<file path="src/rtl/sha256_pkg.sv">
// Shared SHA-256 message-schedule types and constants, plus the 32-bit
// rotate helper that the small-sigma functions are built from.
package sha256_pkg;

  localparam int SHA_WORD_W      = 32;
  localparam int SHA_BLOCK_WORDS = 16;
  localparam int SHA_MAX_ROUNDS  = 64;

  typedef logic [SHA_WORD_W-1:0] sha_word_t;

  typedef enum logic {
    LOAD = 1'b0,
    EMIT = 1'b1
  } sched_state_t;

  function automatic sha_word_t rotr(input sha_word_t x, input logic [4:0] n);
    return (x >> n) | (x << (6'd32 - {1'b0, n}));
  endfunction

endpackage

</file>
<file path="src/rtl/sha256_small_sigma.sv">
// Combinational SHA-256 small sigma pair: s0 = sigma0(x0), s1 = sigma1(x1).
module sha256_small_sigma
  import sha256_pkg::*;
(
  input  logic [31:0] x0,
  input  logic [31:0] x1,
  output logic [31:0] s0,
  output logic [31:0] s1
);

  assign s0 = rotr(x0, 5'd7)  ^ rotr(x0, 5'd18) ^ (x0 >> 3'd3);
  assign s1 = rotr(x1, 5'd17) ^ rotr(x1, 5'd19) ^ (x1 >> 4'd10);

endmodule

</file>
<file path="src/rtl/sha256_msg_schedule.sv">
// SHA-256 message-schedule expander: loads 16 words of a block, then streams
// W0..W(ROUNDS-1) from a sliding 16-word window, expanding one word per shift.
module sha256_msg_schedule
  import sha256_pkg::*;
#(
  parameter int ROUNDS = 64
) (
  input  logic        clk,
  input  logic        rst,
  input  logic        in_valid,
  output logic        in_ready,
  input  logic [31:0] in_word,
  output logic        out_valid,
  input  logic        out_ready,
  output logic [31:0] out_word,
  output logic [5:0]  out_idx,
  output logic        out_last
);

  localparam logic [5:0] LAST_IDX = 6'(ROUNDS - 1);

  sched_state_t state_r;
  logic [5:0]   cnt_r;
  sha_word_t    win_r [SHA_BLOCK_WORDS];
  sha_word_t    s0_s;
  sha_word_t    s1_s;
  sha_word_t    next_word_s;

  sha256_small_sigma u_sigma (
    .x0 (win_r[1]),
    .x1 (win_r[14]),
    .s0 (s0_s),
    .s1 (s1_s)
  );

  // Next schedule word entering the top of the window on each shift.
  always_comb begin
    next_word_s = s1_s + win_r[9] + s0_s + win_r[0];
  end

  // State, counter and window; every output below decodes directly from these.
  always_ff @(posedge clk) begin
    if (rst) begin
      state_r <= LOAD;
      cnt_r   <= 6'd0;
      for (int i = 0; i < SHA_BLOCK_WORDS; i++) begin
        win_r[i] <= 32'd0;
      end
    end else begin
      case (state_r)
        LOAD: begin
          if (in_valid) begin
            win_r[cnt_r[3:0]] <= in_word;
            if (cnt_r == 6'd15) begin
              state_r <= EMIT;
              cnt_r   <= 6'd0;
            end else begin
              cnt_r <= cnt_r + 6'd1;
            end
          end
        end
        EMIT: begin
          if (out_ready) begin
            for (int i = 0; i < SHA_BLOCK_WORDS - 1; i++) begin
              win_r[i] <= win_r[i+1];
            end
            win_r[SHA_BLOCK_WORDS-1] <= next_word_s;
            if (cnt_r == LAST_IDX) begin
              state_r <= LOAD;
              cnt_r   <= 6'd0;
            end else begin
              cnt_r <= cnt_r + 6'd1;
            end
          end
        end
        default: begin
          state_r <= LOAD;
          cnt_r   <= 6'd0;
        end
      endcase
    end
  end

  // Outputs are forced to zero outside EMIT so idle values match reset values.
  assign in_ready  = (state_r == LOAD);
  assign out_valid = (state_r == EMIT);
  assign out_word  = out_valid ? win_r[0] : 32'd0;
  assign out_idx   = out_valid ? cnt_r : 6'd0;
  assign out_last  = out_valid && (cnt_r == LAST_IDX);

endmodule
</file>
<file path="config.mk">
export PLATFORM = ihp-sg13g2
export DESIGN_NAME = sha256_msg_schedule
export DESIGN_NICKNAME = d
export VERILOG_FILES = /design/src/rtl/sha256_pkg.sv /design/src/rtl/sha256_small_sigma.sv /design/src/rtl/sha256_msg_schedule.sv
export SDC_FILE = /design/constraint.sdc
export NUM_CORES = 1
export LEC_CHECK = 0
export ABC_AREA = 1
export ABC_CLOCK_PERIOD_IN_PS = 3700
export BUFFER_PORTS_ARGS = -buffer_cell sg13g2_buf_2
export CORE_ASPECT_RATIO = 1.75
export CORE_MARGIN = 20
export CORE_UTILIZATION = 40
export CTS_CLUSTER_DIAMETER = 100
export DETAILED_ROUTE_END_ITERATION = 10
export RECOVER_POWER = 100
export SETUP_SLACK_MARGIN = 0.02
export SYNTH_ARGS = -nofsm -noshare
export SYNTH_HDL_FRONTEND = slang
export SYNTH_HIERARCHICAL = 1
export SYNTH_SLANG_ARGS = --single-unit
</file>
<file path="constraint.sdc">
create_clock -name clk -period 3.7 [get_ports clk]
set_input_delay 0.185 -clock clk [delete_from_list [all_inputs] [get_ports clk]]
set_output_delay 0.185 -clock clk [all_outputs]
set_load 0.02 [all_outputs]
</file>
==> run_results.csv, run 1 <==
group,metric,value,unit
logic_synthesis,synth-seq-cells,519,
placement,post_dp_cell_area,56300,um2
placement,io_buffers,76,
setup_path,max_stage_delay,0.23,ns
cells_and_area,synthToLayoutAreaGrowth,15.4,%
sta,fin_crit_sh,0.943,
route,via_per_inst,5.94,
sta,final_max_slew_viol_count,0,
logic_synthesis,syn_area_per_cell,14.4,um2
cts,clk_path_buf_depth,3,
cells_and_area,final_cell_mix,"inv_1 (662), tiehi (519), o21ai_1 (514), dfrbpq_1 (502), a22oi_1 (398)",
cts,cts_hold_buf,0,
logic_synthesis,yosysUniqueCellTypes,30,
logic_synthesis,yosysWarnings,4,
status,violations,"fanout limit",
sta,worst_pin_slew,0.619,ns
global_routing,grt_usage,0.0984,
pwr,pwr-share-clk,0.394,
cts,htree_levels,4,
die,core-area,131000,um2
pwr,p_sw_frac,0.171,
die,die_area,164000,um2
placement,dp.cells,4247,
die,initial_core_util,0.404,
route,drt-pass1-iter-count,5,
cts,clk_pin_slew_worst_paths,0.03,ns
cts,cts_tree,"done",
route,routed_wl,126000,um
global_routing,antenna_found_initial,1,
pwr,ir_drop,7.84,mV
setup_path,cp.arrival,3.70,ns
global_routing,grt_pass1_wl,183000,um
pwr,switchingPower,0.00243,W
cells_and_area,fin_area,60900,um2
setup_path,cpMaxStageDelayCell,"dfrbpq_2",
die,die_x,315,um
logic_synthesis,seq_area_frac_synth,0.482,
cells_and_area,nets,4394,
die,die_h,520,um
pwr,intPower,0.0118,W
status,outcome,"complete, but fails checks",
min_path,hp-class,"in2reg",
setup_path,start_kind,"register",
cells_and_area,fin_cells,4372,
sta,maxSlewHeadroom,0.753,
route,vias,26000,
sta,period_needed,3.49,ns
placement,gp_congestion,0.569,
job,cap_violations,0,
pwr,p_leak,4610,nW
sta,hold_viol_final,0,
cells_and_area,drive_gt1_frac,0.0540,
route,drtIter0Drc,1846,
placement,place_hpwl,103000,um
setup_path,crit_buf_inv,1,
route,post_drt_wl_per_cell,28.8,um
setup_path,critPathRequiredTime,3.91,ns
setup_path,worstPathMaxFanout,6,
global_routing,grt_max_degree,17,
setup_path,crit_family,"simple AND/OR/NAND/NOR gates",
pwr,power_frac_comb,0.054,
setup_path,crit_type,"reg2reg",
pwr,seq_power_share,0.552,
cts,clockRootBuffer,"buf_16",
logic_synthesis,synth_area,52800,um2
sta,setup-violations-final,0,
die,taps,0,
sta,fanout_violations,1,
route,postRouteAntennaNets,0,
sta,fmax,286,MHz
sta,skew,0.0139,ns
cells_and_area,diodes,0,
pwr,power_density,234,nW/um2
die,boundaryPins,77,
cts,cts.sinks,519,
global_routing,gr-total-overflow,0,
cells_and_area,final_common_cell,"inv_1",
setup_path,end_kind,"register",
global_routing,grt_pass1_vias,24300,
die,rows,126,
cts,clkLatencyLatePin,0.34,ns
setup_path,crit_top_cell,"nand2_2",
logic_synthesis,synthCells,3670,
cts,cts_buffers,82,
sta,fin_setup_tns,0,ns
route,drc_errors,0,
==> tightest hold or removal path, stage by stage <==
cell	delay, ns
buf_2	0.06
a21oi_1	0.08
a22oi_1	0.06
==> metrics by stage <==
step	utilization	setup slack [ns]	hold slack, ns	total power [W]
finish	0.467	0.209	0.0903	0.0142
global route	0.467	-0.0451	0.0131	0.0146
CTS	0.465	0.0335	0.00856	0.0143
detailed placement	0.432	-0.0255	0.292	0.00866
global placement	0.432	0.0423	0.289	0.00865
floorplan	-	0.546	0.268	0.00845
==> layer usage <==
layer / wire, um / global-route usage / part of all wire
Metal2: 63700 / 0.251 / 0.51
Metal3: 47900 / 0.135 / 0.38
Metal4: 14400 / 0.0206 / 0.11
Metal5: 51 / 0 / 0.00040
==> state kept, by name, summed over array words and instances, names as in the netlist <==
signal / count
win_r: 512
cnt_r: 6
out_valid: 1
==> area by class of cell <==
| cell class | instances | area, um2 |
|---|---|---|
| clock buffers | 97 | 4400 |
| clock inverters | 1 | 5.44 |
| fillers | 7929 | 69600 |
| inverters | 695 | 3920 |
| multi-input cells | 2121 | 20200 |
| flip-flops and latches | 519 | 25500 |
| tie cells | 519 | 3770 |
| repair buffers | 420 | 3140 |
==> kinds of logic (layout without fill, tap and decap cells) <==
group                  count (synthesis)  in the layout  synth area share
AO/OA/AOI/OAI                       1125           1125             0.210
flip-flops                           519            519             0.482
other                                  1            519          0.000138
AND/OR/NAND/NOR                      821            821             0.124
XOR/XNOR                             175            175            0.0481
buffers and inverters               1029           1213             0.136
==> power groups by stage <==
stage	Clock, W	Combinational (W)	Sequential (W)
floorplan	0	0.000593	0.00785
detailed placement	0	0.000747	0.00791
finish	0.00562	0.000769	0.00785
global placement	0	0.000741	0.00791
CTS	0.00565	0.000751	0.00785
global route	0.00586	0.000857	0.00786
==> final timing paths <==
kind	start	end	slack, ns	cells past startpoint
min reg2reg	win_r[10][23]	win_r[10][23]	0.30	2
max	win_r[14][20]	win_r[15][31]	0.21	37
min	in_word[24]	win_r[15][24]	0.09	3
max reg2reg	win_r[14][20]	win_r[15][31]	0.21	37
==> synth_stat cells <==
master	number	share of area
nand2_2	36	0.0074
inv_2	13	0.0018
and2_1	2	0.00034
nor3_1	6	0.0010
dfrbpq_1	519	0.48
nand2b_2	1	0.00028
buf_16	6	0.0052
nor2_1	209	0.029
nor2_2	1	0.00021
or2_1	11	0.0019
buf_8	35	0.016
a22oi_1	398	0.082
xnor2_1	155	0.043
nand4_1	1	0.00021
inv_1	663	0.068
inv_4	19	0.0039
a221oi_1	25	0.0069
buf_4	2	0.00055
a21o_1	3	0.00072
o21ai_1	514	0.088
buf_1	291	0.040
tiehi	1	0.00014
nand3b_1	14	0.0034
nor2b_1	50	0.0086
nand2_1	350	0.048
nand3_1	107	0.018
xor2_1	20	0.0055
nand2b_1	33	0.0057
a21oi_2	3	0.00083
a21oi_1	182	0.031
==> timing repair <==
action / 4_1_cts / 5_1_grt
endpoints found under the setup margin: 1 / 7
pin swaps: 2 / 15
setup buffers: 2 / 25
gates resized for setup: 0 / 31
(Power assumes the default switching activity.)
==> inputs of run 2 (changes only) <==
--- a/config.mk
+++ b/config.mk
@@ -6,11 +6,11 @@
 export NUM_CORES = 1
 export LEC_CHECK = 0
 export ABC_AREA = 1
-export ABC_CLOCK_PERIOD_IN_PS = 3700
 export BUFFER_PORTS_ARGS = -buffer_cell sg13g2_buf_2
 export CORE_ASPECT_RATIO = 1.75
 export CORE_MARGIN = 20
 export CORE_UTILIZATION = 40
+export CTS_BUF_LIST = sg13g2_buf_4 sg13g2_buf_8
 export CTS_CLUSTER_DIAMETER = 100
 export DETAILED_ROUTE_END_ITERATION = 10
 export RECOVER_POWER = 100
==> run_results.csv, run 2 (synthesis results as in run 1) <==
group,metric,value,unit
status,outcome,"complete, but fails checks",
status,violations,"fanout limit",
cells_and_area,final_common_cell,"inv_1",
setup_path,start_kind,"register",
sta,worst_pin_slew,0.655,ns
sta,skew,0.0188,ns
placement,post_dp_cell_area,56300,um2
pwr,power_density,204,nW/um2
sta,hold_viol_final,0,
cts,clkLatencyLatePin,0.37,ns
cells_and_area,drive_gt1_frac,0.0550,
placement,io_buffers,76,
cells_and_area,largest_register_ffs,512,
job,cap_violations,0,
route,routed_wl,125000,um
die,die_h,520,um
pwr,pwr-share-clk,0.284,
sta,rsz0062_at_grt,"true",
die,die_x,315,um
pwr,ir_drop,6.74,mV
global_routing,grt_usage,0.0978,
setup_path,r2r-start,"win_r[14][20]",
setup_path,reg2reg_depth,36,
global_routing,antenna_found_initial,1,
setup_path,worstPathMaxFanout,6,
sta,maxSlewHeadroom,0.739,
cells_and_area,fin_area,58900,um2
route,post_drt_wl_per_cell,28.6,um
min_path,hp-class,"in2reg",
cts,clk_pin_slew_worst_paths,0.04,ns
pwr,intPower,0.00991,W
route,drc_errors,0,
sta,fmax,284,MHz
die,initial_core_util,0.404,
cells_and_area,largest-register,"win_r",
setup_path,cpMaxStageDelayCell,"dfrbpq_2",
placement,place_hpwl,103000,um
die,die_area,164000,um2
setup_path,rr_endpoint,"win_r[15][31]",
cts,cts_tree,"done",
cts,clk_path_buf_depth,3,
cells_and_area,post-route-util,0.451,
pwr,p_leak,4660,nW
sta,final_max_slew_viol_count,0,
sta,fanout_violations,1,
setup_path,cp.arrival,3.77,ns
die,taps,0,
min_path,hold_start,"in_word[26]",
setup_path,end_kind,"register",
cells_and_area,final_cell_mix,"inv_1 (662), tiehi (519), o21ai_1 (514), dfrbpq_1 (499), a22oi_1 (398)",
sta,period_needed,3.53,ns
global_routing,grt_pass1_wl,182000,um
min_path,holdPathEnd,"win_r[0][26]",
global_routing,gr-total-overflow,0,
route,drt-pass1-iter-count,5,
setup_path,r2r_slack,0.17,ns
setup_path,max_stage_delay,0.23,ns
global_routing,grt_max_degree,17,
cells_and_area,nets,4404,
min_path,whs_path_depth,3,
sta,fin_crit_sh,0.953,
setup_path,crit_top_cell,"nand2_2",
pwr,power_frac_comb,0.064,
cts,cts.sinks,519,
sta,fin_hold_ws,0.0687,ns
placement,gp_congestion,0.569,
route,vias,26000,
pwr,switchingPower,0.00211,W
cts,clockRootBuffer,"buf_8",
die,core-area,131000,um2
cells_and_area,synthToLayoutAreaGrowth,11.6,%
route,via_per_inst,5.92,
die,rows,126,
setup_path,critPathRequiredTime,3.95,ns
cts,cts_buffers,82,
route,drtIter0Drc,2001,
sta,setup-violations-final,0,
die,boundaryPins,77,
route,postRouteAntennaNets,0,
setup_path,crit_type,"reg2reg",
pwr,seq_power_share,0.651,
pwr,p_sw_frac,0.176,
cts,htree_levels,4,
global_routing,grt_pass1_vias,24200,
run 2: worst max-delay path by stage:
stage	start	to	slack, ns	cells past startpoint
5_1_grt	win_r[14][18]	win_r[15][31]	-0.06	41
4_1_cts	win_r[14][20]	win_r[15][31]	0.06	37
3_5_place_dp	win_r[14][20]	win_r[15][31]	-0.03	37
3_3_place_gp	win_r[14][20]	win_r[15][31]	0.04	37
6_report	win_r[14][20]	win_r[15][31]	0.17	36
2_1_floorplan	win_r[1][19]	win_r[15][31]	0.55	41
run 2: cell type report:
class                           instances  area (um2)
Timing Repair Buffer                  430        3230
Sequential cell                       519       25500
Clock buffer                           97        2290
Antenna cell                            1        5.44
Clock inverter                          1        5.44
Multi-Input combinational cell       2121       20200
Inverter                              695        3920
Tie cell                              519        3770
Fill cell                            8142       71600
run 2: repair_timing:
item | CTS | global route
endpoints found under the hold margin | 0 | 2
hold buffers | 0 | 2
resized for setup | 1 | 35
pin swaps | 2 | 16
endpoints found under the setup margin | 3 | 7
setup buffers | 5 | 30
cloned | 0 | 0
run 2: routing by layer:
metal / global-route usage / wire [um] / vias to the layer above / share of wire
Metal2: 0.252 / 64000 / 11700 / 0.51
Metal5: 0 / 107 / - / 0.00085
Metal3: 0.135 / 47800 / 1011 / 0.38
Metal1: - / - / 13200 / -
Metal4: 0.0177 / 13400 / 34 / 0.11
run 2: critical path, delay by kind of cell, from the launching register on:
family                    cells  cell delay (ns)
and+or+nand+nor              29             2.20
xor gates and xnor gates      6             0.92
DFF                           1             0.23
AOI/OAI and AO/OA             1             0.07
run 2: power groups by stage:
stage / registers [W] / clock network [W] / logic (W)
CTS: 0.00783 / 0.00344 / 0.000752
global route: 0.00784 / 0.00365 / 0.000862
detailed placement: 0.00791 / 0 / 0.000747
global placement: 0.00791 / 0 / 0.000741
floorplan: 0.00785 / 0 / 0.000593
finish: 0.00784 / 0.00342 / 0.000773
run 2: stage by stage:
step	setup TNS [ns]	worst slack, ns	instances	power [W]
3_3_place_gp	0	0.0423	4247	0.00865
4_1_cts	0	0.0627	4350	0.0120
3_5_place_dp	-0.0255	-0.0255	4247	0.00866
2_1_floorplan	0	0.546	4188	0.00845
5_1_grt	-0.0825	-0.0563	4382	0.0124
6_report	0	0.174	4383	0.0120
==> inputs of run 3 (changes only) <==
--- a/config.mk
+++ b/config.mk
@@ -7,7 +7,6 @@
 export LEC_CHECK = 0
 export ABC_AREA = 1
 export BUFFER_PORTS_ARGS = -buffer_cell sg13g2_buf_2
-export CORE_ASPECT_RATIO = 1.75
 export CORE_MARGIN = 20
 export CORE_UTILIZATION = 40
 export CTS_BUF_LIST = sg13g2_buf_4 sg13g2_buf_8
==> run_results.csv, run 3 (synthesis results as in run 1) <==
group,metric,value,unit
die,die_area,163000,um2
global_routing,grt_pass1_vias,25100,
pwr,power_density,205,nW/um2
sta,period_needed,3.49,ns
cells_and_area,diodes,0,
cts,clockRootBuffer,"buf_8",
sta,rsz0062_at_grt,"true",
setup_path,critPathRequiredTime,3.97,ns
sta,worst_pin_slew,0.718,ns
sta,maxSlewHeadroom,0.714,
cells_and_area,synthToLayoutAreaGrowth,11.5,%
setup_path,r2r_slack,0.21,ns
setup_path,crit_top_cell,"nand2_2",
route,post_drt_wl_per_cell,28.8,um
pwr,p_leak,4660,nW
route,routed_wl,126000,um
die,taps,0,
placement,post_dp_cell_area,56200,um2
setup_path,cpMaxStageDelayCell,"dfrbpq_1",
cts,clkLatencyLatePin,0.39,ns
sta,skew,0.0222,ns
cts,cts.sinks,519,
setup_path,start_kind,"register",
die,die_x,403,um
sta,fmax,287,MHz
pwr,ir_drop,3.05,mV
sta,final_max_slew_viol_count,0,
min_path,hp-class,"in2reg",
pwr,intPower,0.00993,W
cells_and_area,nets,4401,
die,initial_core_util,0.405,
cells_and_area,largest-register,"win_r",
sta,hold_viol_final,0,
status,violations,"fanout limit",
die,rows,95,
cells_and_area,final_common_cell,"inv_1",
pwr,power_frac_comb,0.065,
global_routing,gr-total-overflow,0,
pwr,switchingPower,0.00212,W
placement,io_buffers,76,
route,vias,25800,
global_routing,grt_pass1_wl,185000,um
pwr,seq_power_share,0.649,
die,die_h,403,um
job,cap_violations,0,
cts,cts_buffers,83,
die,boundaryPins,77,
global_routing,antenna_found_initial,0,
cts,clk_pin_slew_worst_paths,0.04,ns
sta,setup-violations-final,0,
pwr,p_sw_frac,0.176,
placement,gp_congestion,0.555,
cts,cts_tree,"done",
setup_path,cp.arrival,3.76,ns
cells_and_area,drive_gt1_frac,0.0527,
placement,place_hpwl,102000,um
sta,fin_hold_ws,0.0451,ns
setup_path,max_stage_delay,0.27,ns
route,drc_errors,0,
setup_path,worstPathMaxFanout,6,
route,drtIter0Drc,1585,
route,postRouteAntennaNets,0,
global_routing,grt_max_degree,17,
status,outcome,"complete, but fails checks",
cells_and_area,final_cell_mix,"inv_1 (663), tiehi (519), o21ai_1 (514), dfrbpq_1 (505), a22oi_1 (398)",
cells_and_area,fin_area,58900,um2
pwr,pwr-share-clk,0.286,
sta,fanout_violations,1,
cells_and_area,largest_register_ffs,512,
sta,fin_crit_sh,0.943,
route,via_per_inst,5.89,
cts,clk_path_buf_depth,3,
die,core-area,130000,um2
pwr,totalPowerFinal,0.0121,W
setup_path,end_kind,"register",
setup_path,crit_type,"reg2reg",
global_routing,grt_usage,0.0988,
cts,htree_levels,4,
route,drt-pass1-iter-count,5,
run 3: metal layers:
metal   wire, um  track usage
Metal3     59100        0.168
Metal5        85    0.0000828
Metal4      7780      0.00387
Metal2     59400        0.229
run 3: worst paths after layout:
kind,depth (start not counted),to,from
min,3,win_r[4][16],in_word[16]
max reg2reg,39,win_r[15][31],win_r[1][4]
min reg2reg,2,win_r[4][11],win_r[4][11]
max,39,win_r[15][31],win_r[1][4]
run 3: area by class of cell:
class	count	area [um2]
Clock buffer	98	2310
Clock inverter	2	18.1
Fill cell	8027	71400
Inverter	695	3910
Multi-Input combinational cell	2121	20200
Sequential cell	519	25500
Tie cell	519	3770
Timing Repair Buffer	426	3180
run 3: per-stage QoR:
| stage | setup TNS [ns] | cells | utilization | worst slack (ns) |
|---|---|---|---|---|
| after CTS | 0 | 4340 | 0.449 | 0.0800 |
| after floorplan | 0 | 4188 | - | 0.546 |
| after global routing | -0.110 | 4380 | 0.452 | -0.0448 |
| after global placement | 0 | 4240 | 0.432 | 0.161 |
| final | 0 | 4380 | 0.452 | 0.210 |
| after detailed placement | 0 | 4240 | 0.432 | 0.0850 |
run 3: worst max-delay path, delay by kind of cell, from the launching register on:
| family | cells | cell delay (ns) |
|---|---|---|
| buffers and inverters | 2 | 0.12 |
| AOI/OAI and AO/OA | 2 | 0.26 |
| and+or+nand+nor | 34 | 2.61 |
| DFF | 1 | 0.27 |
| xor gates and xnor gates | 1 | 0.12 |
run 3: repair_timing:
action                                 CTS  global route
hold buffers                             0             3
setup buffers                            0            37
gates resized for setup                  0            23
endpoints found under the hold margin    0             4
setup endpoints to repair                0             9
run 3: power by group through the flow:
stage               clock network, W  logic [W]  registers, W
floorplan                          0   0.000593       0.00785
global placement                   0   0.000749       0.00790
detailed placement                 0   0.000755       0.00791
CTS                          0.00347   0.000758       0.00783
global route                 0.00368   0.000871       0.00783
finish                       0.00345   0.000781       0.00783
